File: src/rtl/alarm_ctrl.sv
// Alarm controller: BCD alarm-time editing, match trigger, ring with auto-stop and snooze.
// Optional tone escalation in RING when ALARM_ESCALATE_EN is defined.
module alarm_ctrl #(
  parameter int unsigned BEEP_SECS  = 60,
  parameter int unsigned SNOOZE_MIN = 5
) (
  input  logic       clk,
  input  logic       rst,
  input  logic       tick_1hz,
  input  logic [3:0] cur_h1,
  input  logic [3:0] cur_h2,
  input  logic [3:0] cur_m1,
  input  logic [3:0] cur_m2,
  input  logic       sec_zero,
  input  logic       alarm_en,
  input  logic       set_key,
  input  logic       inc_key,
  input  logic       stop_key,
  input  logic       snooze_key,
  output logic [3:0] alm_h1,
  output logic [3:0] alm_h2,
  output logic [3:0] alm_m1,
  output logic [3:0] alm_m2,
  output logic [1:0] set_mode,
  output logic       beep_on,
  output logic [1:0] beep_tone,
  output logic       ringing
);

  localparam logic [2:0] StIdle   = 3'd0;
  localparam logic [2:0] StSetH   = 3'd1;
  localparam logic [2:0] StSetM   = 3'd2;
  localparam logic [2:0] StRing   = 3'd3;
  localparam logic [2:0] StSnooze = 3'd4;

  localparam logic [9:0] SnoozeTicks = 10'(SNOOZE_MIN * 60);
  localparam logic [7:0] BeepLast    = 8'(BEEP_SECS - 1);
`ifdef ALARM_ESCALATE_EN
  localparam logic [7:0] BeepHalf    = 8'(BEEP_SECS / 2);
`endif

  logic [2:0] state_q, state_d;
  logic [3:0] h1_q, h1_d, h2_q, h2_d, m1_q, m1_d, m2_q, m2_d;
  logic [7:0] ring_cnt_q, ring_cnt_d;
  logic [9:0] snz_cnt_q, snz_cnt_d;
  logic       beep_on_q, beep_on_d;
  logic [1:0] tone_q, tone_d;
  logic       ringing_q, ringing_d;
  logic [1:0] mode_q, mode_d;
  logic       match;

  assign match = alarm_en & tick_1hz & sec_zero &
                 (cur_h1 == h1_q) & (cur_h2 == h2_q) & (cur_m1 == m1_q) & (cur_m2 == m2_q);

  always_comb begin
    state_d    = state_q;
    h1_d       = h1_q;
    h2_d       = h2_q;
    m1_d       = m1_q;
    m2_d       = m2_q;
    ring_cnt_d = ring_cnt_q;
    snz_cnt_d  = snz_cnt_q;

    case (state_q)
      StIdle: begin
        if (set_key) begin
          state_d = StSetH;
        end else if (match) begin
          state_d    = StRing;
          ring_cnt_d = 8'd0;
        end
      end
      StSetH: begin
        if (inc_key) begin
          if (h1_q == 4'd2 && h2_q == 4'd3) begin
            h1_d = 4'd0;
            h2_d = 4'd0;
          end else if (h2_q == 4'd9) begin
            h1_d = h1_q + 4'd1;
            h2_d = 4'd0;
          end else begin
            h2_d = h2_q + 4'd1;
          end
        end
        if (set_key) state_d = StSetM;
      end
      StSetM: begin
        // Minute wrap never carries into the hour digits.
        if (inc_key) begin
          if (m2_q == 4'd9) begin
            m2_d = 4'd0;
            m1_d = (m1_q == 4'd5) ? 4'd0 : m1_q + 4'd1;
          end else begin
            m2_d = m2_q + 4'd1;
          end
        end
        if (set_key) state_d = StIdle;
      end
      StRing: begin
        if (!alarm_en || stop_key) begin
          state_d = StIdle;
        end else if (snooze_key) begin
          state_d   = StSnooze;
          snz_cnt_d = SnoozeTicks;
        end else if (tick_1hz) begin
          if (ring_cnt_q == BeepLast) state_d = StIdle;
          else ring_cnt_d = ring_cnt_q + 8'd1;
        end
      end
      StSnooze: begin
        if (!alarm_en || stop_key) begin
          state_d = StIdle;
        end else if (tick_1hz) begin
          if (snz_cnt_q == 10'd1) begin
            state_d    = StRing;
            ring_cnt_d = 8'd0;
          end else begin
            snz_cnt_d = snz_cnt_q - 10'd1;
          end
        end
      end
      default: state_d = StIdle;
    endcase

    if (state_d != StRing && state_d != StSnooze) begin
      ring_cnt_d = 8'd0;
      snz_cnt_d  = 10'd0;
    end

    // Outputs are registered from the next state so they change with the state.
    beep_on_d = (state_d == StRing);
    ringing_d = (state_d == StRing) || (state_d == StSnooze);
`ifdef ALARM_ESCALATE_EN
    tone_d = (state_d != StRing) ? 2'b00 : (ring_cnt_d < BeepHalf) ? 2'b01 : 2'b10;
`else
    tone_d = (state_d == StRing) ? 2'b01 : 2'b00;
`endif
    mode_d = (state_d == StSetH) ? 2'b01 : (state_d == StSetM) ? 2'b10 : 2'b00;
  end

  always_ff @(posedge clk) begin
    if (rst) begin
      state_q    <= StIdle;
      h1_q       <= 4'd0;
      h2_q       <= 4'd0;
      m1_q       <= 4'd0;
      m2_q       <= 4'd0;
      ring_cnt_q <= 8'd0;
      snz_cnt_q  <= 10'd0;
      beep_on_q  <= 1'b0;
      tone_q     <= 2'b00;
      ringing_q  <= 1'b0;
      mode_q     <= 2'b00;
    end else begin
      state_q    <= state_d;
      h1_q       <= h1_d;
      h2_q       <= h2_d;
      m1_q       <= m1_d;
      m2_q       <= m2_d;
      ring_cnt_q <= ring_cnt_d;
      snz_cnt_q  <= snz_cnt_d;
      beep_on_q  <= beep_on_d;
      tone_q     <= tone_d;
      ringing_q  <= ringing_d;
      mode_q     <= mode_d;
    end
  end

  assign alm_h1    = h1_q;
  assign alm_h2    = h2_q;
  assign alm_m1    = m1_q;
  assign alm_m2    = m2_q;
  assign set_mode  = mode_q;
  assign beep_on   = beep_on_q;
  assign beep_tone = tone_q;
  assign ringing   = ringing_q;

endmodule

File: config.mk
export PLATFORM = asap7
export DESIGN_NAME = alarm_ctrl
export DESIGN_NICKNAME = d
export VERILOG_FILES = /design/src/rtl/alarm_ctrl.sv
export SDC_FILE = /design/constraint.sdc
export NUM_CORES = 1
export LEC_CHECK = 0
export BUFFER_PORTS_ARGS = -buffer_cell BUFx3_ASAP7_75t_R
export CORE_MARGIN = 2
export CORE_UTILIZATION = 55
export CORNER = BC
export CTS_BUF_LIST = BUFx4_ASAP7_75t_R BUFx8_ASAP7_75t_R
export CTS_CLUSTER_DIAMETER = 5
export CTS_CLUSTER_SIZE = 12
export DETAILED_ROUTE_END_ITERATION = 7
export PLACE_DENSITY = 0.79
export SYNTH_ARGS = -nofsm -noshare
export SYNTH_HDL_FRONTEND = slang
export SYNTH_SLANG_ARGS = --single-unit
File: constraint.sdc
# times in ps, capacitances in fF
create_clock -name clk -period 611 [get_ports clk]
set_input_delay 61.1 -clock clk [delete_from_list [all_inputs] [get_ports clk]]
set_output_delay 61.1 -clock clk [all_outputs]
set_load 0.5 [all_outputs]
==> flow_metrics.env, run 1 <==
export IMPL_grt_usage_pct=5.707
export IMPL_period_share_pct=45.40
export IMPL_crit_path_start_kind="register"
export IMPL_p_sw_w=0.00004524
export IMPL_drv_cap=0
export IMPL_place_area_sq_um=41.25
export IMPL_synth_cell_types=35
export IMPL_grt_pass1_vias=2481
export IMPL_path_cells="NOR2x1 -> AND5x2 -> AOI211x1 -> OR4x1 -> OA21x2 -> AO21x1 -> OA211x2"
export IMPL_yosysWarningCount=1
export IMPL_irDropWorstVdd_uv=1202
export IMPL_pwr_share_clk_pct=34.2
export IMPL_synth_largest_area_cell="DFFHQNx1"
export IMPL_clkSinkCount=41
export IMPL_mostFrequentLayoutCells="BUFx3 (45), DFFHQNx1 (41), INVx1 (36)"
export IMPL_skew_ps=3.633
export IMPL_cp_arrival_ps=318
export IMPL_avgSynthCellArea_sq_um=0.1266
export IMPL_seq_area_frac_synth_pct=32.35
export IMPL_fmaxAchievable_ghz=3.605
export IMPL_seqPwrFrac_pct=54.3
export IMPL_core_sq_um=63.42
export IMPL_drive_gt1_share_pct=38.55
export IMPL_setup_tns_final_ps=0
export IMPL_drc=0
export IMPL_grt_max_degree=20
export IMPL_die_h_microns=12.20
export IMPL_wl_m4_microns=72
export IMPL_io_pins=47
export IMPL_h_tree_depth=2
export IMPL_core_rowCount=29
export IMPL_cts_buffer_depth=2
export IMPL_insertion_delay_ps=43
export IMPL_cts_root_buffer="BUFx4"
export IMPL_status="completed"
export IMPL_via_per_inst=6.705
export IMPL_detail_route_wl_per_cell_microns=1.782
export IMPL_synth_top_cells_by_area="DFFHQNx1 (32%), AND3x1 (6.6%), OA21x2 (6.1%)"
export IMPL_cpLargestDelayFamily="compound AO/OA/AOI/OAI gates"
export IMPL_critPathMaxFanout=19
export IMPL_placement_io_buffers=45
export IMPL_synth_cells=292
export IMPL_crit_buf_inv=0
export IMPL_finalCriticalPeriod_ps=277.4
export IMPL_final_common_cell="BUFx3"
export IMPL_drt_iter0_markers=27
export IMPL_wirelength_microns=695
export IMPL_critical_path_required_ps=652
export IMPL_grt_ovfl_total=0
export IMPL_leakage_nw=28.30
export IMPL_power_density_mw_per_mm2=4534
export IMPL_initial_core_util_pct=58.28
export IMPL_clkTransAtPathRegs_ps=19
export IMPL_place_hpwl_microns=551.9
export IMPL_m2_length_microns=271
export IMPL_syn2layout_area_growth_pct=13.93
export IMPL_worst_pin_slew_ps=94.87
export IMPL_synth_top_area_share_pct=32.35
export IMPL_hold_class="primary input to register"
export IMPL_synthesis_nets=317
export IMPL_first_pass_iters=3
export IMPL_p_int_w=0.0001456
export IMPL_postCtsSetupRepairBufs=0
export IMPL_p_sw_share_pct=23.70
export IMPL_nets=356
export IMPL_diodes=0
export IMPL_grt_pass1_wl_microns=1143
export IMPL_worstSetupPathType="register to register"
export IMPL_pwr_share_comb_pct=11.5
export IMPL_synth_area_sq_um=36.96
export IMPL_die_area_sq_um=148.8
export IMPL_rsz0062_at_grt="no"
export IMPL_ant_nets=0
export IMPL_setup_violations=0
export IMPL_wl_m3_microns=328
export IMPL_synth_seq_cells=41
export IMPL_cts_resized=0
export IMPL_fp_dieW_microns=12.20
export IMPL_cts_hold_buf=0
export IMPL_slew_headroom_pct=70.35
export IMPL_critical_path_endpoint_type="register"
export IMPL_hold_viol=0
export IMPL_tritoncts="built"
export IMPL_fin_area_sq_um=42.11
export IMPL_timing_final_max_slew_violations=0
export IMPL_globalplace_congestion=0.5562
export IMPL_numCtsBuffers=5
export IMPL_total_power_w=0.0001909
export IMPL_cp_slowest_cell="DFFHQNx1"
export IMPL_num_vias=2615
export IMPL_cpPeakStageDelay_ps=54
-- per-stage QoR --
step                hold slack (ps)  utilization (%)  setup WS [ps]  instances
finish                        26.92            66.39          333.6        390
global route                  27.23            66.39          327.6        390
CTS                           27.06            66.39          336.2        390
detailed placement            53.66            65.03          316.3        382
global placement              52.83            65.03          317.6        382
floorplan                     51.02                -          350.2        292
-- sequential cells by signal (all words and copies together) (netlist names), 2 cells and up --
name	count
alm_h1	4
alm_h2	4
ring_cnt_q	8
set_mode	2
state_q	3
alm_m1	4
snz_cnt_q	10
alm_m2	4
-- worst paths after layout --
kind                                   start                    endpoint  slack [ps]  cells after the start
setup / recovery  ring_cnt_q[0]$_SDFFE_PP0P_   snz_cnt_q[1]$_SDFFE_PP0P_         334                      7
hold / removal                           rst      alm_h2[2]$_SDFFE_PP0P_          27                      2
setup reg to reg  ring_cnt_q[0]$_SDFFE_PP0P_   snz_cnt_q[1]$_SDFFE_PP0P_         334                      7
hold reg to reg   ring_cnt_q[7]$_SDFFE_PP0P_  ring_cnt_q[7]$_SDFFE_PP0P_          54                      2
-- metal layers --
metal / global-route usage [%] / part of all wire, % / vias up
M1: - / - / 1061
M2: 12.07 / 39 / 1388
M3: 11.44 / 47 / 139
M4: 2.815 / 10 / 27
M5: 1.390 / 3.3 / 0
M6: 0 / 0 / 0
M7: 0 / 0 / -
-- cell families (layout without fill, tap and decap cells) --
kind of cell	count (synthesis)	after routing	synth area share, %
flops	41	41	32.35
compound gates	61	61	17.71
simple gates	115	115	31.20
buf+inv	51	91	8.205
xor+xnor	23	23	10.41
other cells	1	1	0.1183
-- cell usage after synthesis, drive strengths merged --
| library cell | number |
|---|---|
| DFFHQN | 41 |
| AND3 | 28 |
| XOR2 | 16 |
| OR5 | 1 |
| OA211 | 10 |
| OR4 | 6 |
| AO21 | 14 |
| OAI21 | 1 |
| OAI22 | 1 |
| TIELO | 1 |
| INV | 38 |
| XNOR2 | 7 |
| OA21 | 22 |
| AOI211 | 1 |
| AOI21 | 10 |
| NOR2 | 14 |
| OA222 | 1 |
| OR2 | 7 |
| NAND3 | 2 |
| AO22 | 1 |
| OR3 | 12 |
| AND5 | 7 |
| AND2 | 16 |
| BUF | 13 |
| NAND2 | 10 |
| AND4 | 12 |
-- power by group through the flow --
stage,Clock [W],Combinational [W],Sequential (W)
final,0.0000653,0.0000219,0.000104
after CTS,0.0000657,0.0000221,0.000104
after detailed placement,0,0.0000220,0.000108
after global routing,0.0000687,0.0000228,0.000104
after floorplan,0,0.0000160,0.000107
after global placement,0,0.0000220,0.000108
-- area by class of cell --
class | count | area (sq um)
Timing Repair Buffer | 45 | 3.937
Clock inverter | 1 | 0.07290
Tap cell | 58 | 1.691
Fill cell | 356 | 21.32
Inverter | 38 | 1.691
Multi-Input combinational cell | 199 | 21.93
Tie cell | 1 | 0.04374
Clock buffer | 7 | 0.7873
Sequential cell | 41 | 11.96
No activity file was read; power rests on OpenSTA's default activity.
==> run 2: changes to the inputs <==
--- a/config.mk
+++ b/config.mk
@@ -5,15 +5,16 @@
 export SDC_FILE = /design/constraint.sdc
 export NUM_CORES = 1
 export LEC_CHECK = 0
+export ABC_AREA = 1
 export BUFFER_PORTS_ARGS = -buffer_cell BUFx3_ASAP7_75t_R
 export CORE_MARGIN = 2
-export CORE_UTILIZATION = 55
+export CORE_UTILIZATION = 54
 export CORNER = BC
 export CTS_BUF_LIST = BUFx4_ASAP7_75t_R BUFx8_ASAP7_75t_R
 export CTS_CLUSTER_DIAMETER = 5
 export CTS_CLUSTER_SIZE = 12
 export DETAILED_ROUTE_END_ITERATION = 7
-export PLACE_DENSITY = 0.79
+export PLACE_DENSITY = 0.8
 export SYNTH_ARGS = -nofsm -noshare
 export SYNTH_HDL_FRONTEND = slang
 export SYNTH_SLANG_ARGS = --single-unit
==> constraint.sdc (replaced) <==
# times in ps, capacitances in fF
create_clock -name clk -period 250 [get_ports clk]
set_input_delay 25 -clock clk [delete_from_list [all_inputs] [get_ports clk]]
set_output_delay 25 -clock clk [all_outputs]
set_load 0.5 [all_outputs]
==> flow_metrics.env, run 2 <==
export IMPL_crit_cells=11
export IMPL_endpoint="snz_cnt_q[1]$_SDFFE_PP0P_"
export IMPL_cp_startpoint="state_q[0]$_SDFF_PP0_"
export IMPL_critical_path_endpoint_type="register"
export IMPL_worst_pin_slew_ps=80.32
export IMPL_globalplace_congestion=0.5578
export IMPL_critical_path_required_ps=284
export IMPL_cts_buffer_depth=2
export IMPL_syn2layout_area_growth_pct=12.14
export IMPL_crit_buf_inv=2
export IMPL_nets=461
export IMPL_rsz0062_at_grt="no"
export IMPL_cp_slowest_cell="DFFHQNx1"
export IMPL_clkSinkCount=41
export IMPL_clkTransAtPathRegs_ps=18
export IMPL_crit_path_start_kind="register"
export IMPL_numCtsBuffers=5
export IMPL_worst_r2r_endpoint="snz_cnt_q[1]$_SDFFE_PP0P_"
export IMPL_drive_gt1_share_pct=33.03
export IMPL_worstSetupPathType="register to register"
export IMPL_diodes=0
export IMPL_grt_ovfl_total=0
export IMPL_synth_adder_area_share_pct=0
export IMPL_io_pins=47
export IMPL_ys_flop_type="DFFHQNx1"
export IMPL_cts_resized=0
export IMPL_setup_violations=0
export IMPL_reg_top3="snz_cnt_q: 10 flops, ring_cnt_q: 8 flops"
export IMPL_cpPeakStageDelay_ps=49
export IMPL_grt_max_degree=20
export IMPL_period_share_pct=92.52
export IMPL_synth_compound_area_share_pct=14.21
export IMPL_place_area_sq_um=51.25
export IMPL_wirelength_microns=791
export IMPL_synth_cell_types=34
export IMPL_final_common_cell="INVx1"
export IMPL_detail_route_wl_per_cell_microns=1.576
export IMPL_path_cells="INVx2 -> AND3x4 -> NAND2x2 -> NOR2x1 -> OAI21x1 -> NAND2x1 -> NOR2x1 -> AOI21x1 -> AOI21x1 -> BUFx6f -> NOR2x1"
export IMPL_grt_pass1_wl_microns=1343
export IMPL_synth_common_cells="INVx1 (56), NOR2x1 (52), NAND2x1 (42)"
export IMPL_timing_final_max_slew_violations=0
export IMPL_synth_top_area_share_pct=25.73
export IMPL_place_hpwl_microns=657.5
export IMPL_placement_io_buffers=45
export IMPL_synthesis_nets=415
export IMPL_drt_iter0_markers=35
export IMPL_synth_seq_cells=41
export IMPL_grt_pass1_vias=2975
export IMPL_reg2reg_slack_ps=19
export IMPL_ant_nets=0
export IMPL_synthSimpleGateAreaFrac_pct=39.13
export IMPL_reg2regPathDepth=11
export IMPL_synth_area_sq_um=46.47
export IMPL_status="completed"
export IMPL_die_h_microns=13.28
export IMPL_slew_headroom_pct=74.90
export IMPL_first_pass_iters=2
export IMPL_largest_reg_flops=10
export IMPL_insertion_delay_ps=42
export IMPL_critPathMaxFanout=19
export IMPL_cts_root_buffer="BUFx4"
export IMPL_grt_usage_pct=5.648
export IMPL_h_tree_depth=2
export IMPL_core_rowCount=33
export IMPL_async_flop_share_pct=0
export IMPL_via_per_inst=6.127
export IMPL_seq_area_frac_synth_pct=25.73
export IMPL_mostFrequentLayoutCells="INVx1 (56), NOR2x1 (52), BUFx3 (52)"
export IMPL_num_vias=3076
export IMPL_cp_arrival_ps=265
export IMPL_rr_startpoint="state_q[0]$_SDFF_PP0_"
export IMPL_hold_viol=0
export IMPL_synth_xor_area_share_pct=10.73
export IMPL_synth_top_cells_by_area="DFFHQNx1 (26%), NOR2x1 (9.8%), XOR2x2 (9.7%)"
export IMPL_avgSynthCellArea_sq_um=0.1191
export IMPL_synth_cells=390
export IMPL_hold_class="primary input to register"
export IMPL_fp_dieW_microns=13.28
export IMPL_yosysMostFrequentCell="INVx1"
export IMPL_synth_comb_area_leader="simple AND/OR/NAND/NOR gates"
export IMPL_skew_ps=2.431
export IMPL_drv_cap=0
export IMPL_leakage_nw=34.28
export IMPL_die_area_sq_um=176.3
export IMPL_core_sq_um=81.79
export IMPL_synth_largest_area_cell="DFFHQNx1"
export IMPL_drc=0
export IMPL_tritoncts="built"
export IMPL_fmaxAchievable_ghz=4.323
export IMPL_crit_top_cell="NOR2x1"
export IMPL_irDropWorstVdd_uv=3377
export IMPL_fin_area_sq_um=52.11
export IMPL_finalCriticalPeriod_ps=231.3
export IMPL_power_density_mw_per_mm2=9894
export IMPL_yosysWarningCount=1
export IMPL_initial_core_util_pct=56.81
export IMPL_cpLargestDelayFamily="simple AND/OR/NAND/NOR gates"
export IMPL_regMostFlops="snz_cnt_q"
export IMPL_setup_tns_final_ps=0
==> run 2: cell count changes after synthesis, sizes merged, moves of 7 or more <==
cell,delta
AND4,-8
AND5,-7
INV,+24
XOR2,+13
AND3,-8
OA211,-10
NOR2,+49
OR2,-7
NAND2,+34
OA21,-11
AOI21,+13
OAI21,+9
OR3,-11
NOR3,+11
==> run 2: metal layers <==
| metal | track usage (%) | up-vias | wire, microns |
|---|---|---|---|
| M6 | 0 | 0 | 0 |
| M1 | - | 1307 | - |
| M4 | 2.615 | 24 | 66 |
| M7 | 0 | - | 0 |
| M3 | 11.61 | 113 | 397 |
| M2 | 11.68 | 1632 | 304 |
| M5 | 1.452 | 0 | 23 |
==> run 2: repair_timing <==
item / in CTS / in global routing
setup endpoints to repair: 0 / 0
hold buffers: 1 / 0
hold endpoints to repair: 2 / 0
setup buffers: 0 / 0
==> run 2: power by group <==
part / leakage, nW / total (W) / switching, W / internal [W]
clock: 0.609 / 0.000156 / 0.0000804 / 0.0000755
combinational: 26.9 / 0.000105 / 0.0000625 / 0.0000421
sequential: 6.75 / 0.000255 / 0.00000317 / 0.000252
total: 34.3 / 0.000516 / 0.000146 / 0.000369
==> run 2: cell families (layout without fill, tap and decap cells) <==
group | Yosys count | in the layout
and+or+nand+nor | 180 | 180
buffers and inverters | 77 | 123
AOI/OAI and AO/OA | 60 | 60
DFF | 41 | 41
xor gates and xnor gates | 31 | 31
other | 1 | 1
==> run 2: worst min path at each step <==
stage | start | endpoint | slack, ps | cells past startpoint
finish | rst | alm_m1[2]$_SDFFE_PP0P_ | 6 | 3
detailed placement | rst | alm_m1[2]$_SDFFE_PP0P_ | 41 | 2
global placement | rst | alm_m1[2]$_SDFFE_PP0P_ | 40 | 2
CTS | rst | alm_m1[2]$_SDFFE_PP0P_ | 6 | 3
global route | rst | alm_m1[2]$_SDFFE_PP0P_ | 7 | 3
floorplan | rst | alm_m1[2]$_SDFFE_PP0P_ | 41 | 2
==> run 2: metrics by stage <==
step	utilization [%]	total power (W)	setup WS (ps)	hold slack, ps	std cells
detailed placement	62.66	0.0003694	18.25	40.91	494
global route	63.71	0.0005298	6.727	6.801	502
CTS	63.71	0.0005178	18.36	5.649	502
global placement	62.66	0.0003684	23.35	40.48	494
floorplan	-	0.0003459	23.11	41.03	390
finish	63.71	0.0005156	18.70	6.361	502
==> run 2: final cells by class <==
type | count | area, sq um
Tie cell | 1 | 0.04374
Fill cell | 455 | 29.68
Multi-Input combinational cell | 271 | 29.77
Inverter | 62 | 2.858
Sequential cell | 41 | 11.96
Clock buffer | 7 | 0.7873
Timing Repair Buffer | 54 | 4.768
Tap cell | 66 | 1.925
==> run 2: worst reg2reg max path, stage by stage (launching register included) <==
cell and delay, ps:
DFFHQNx1 49, INVx2 14, AND3x4 33, NAND2x2 12, NOR2x1 10, OAI21x1 10
NAND2x1 15, NOR2x1 12, AOI21x1 16, AOI21x1 11, BUFx6f 27, NOR2x1 15
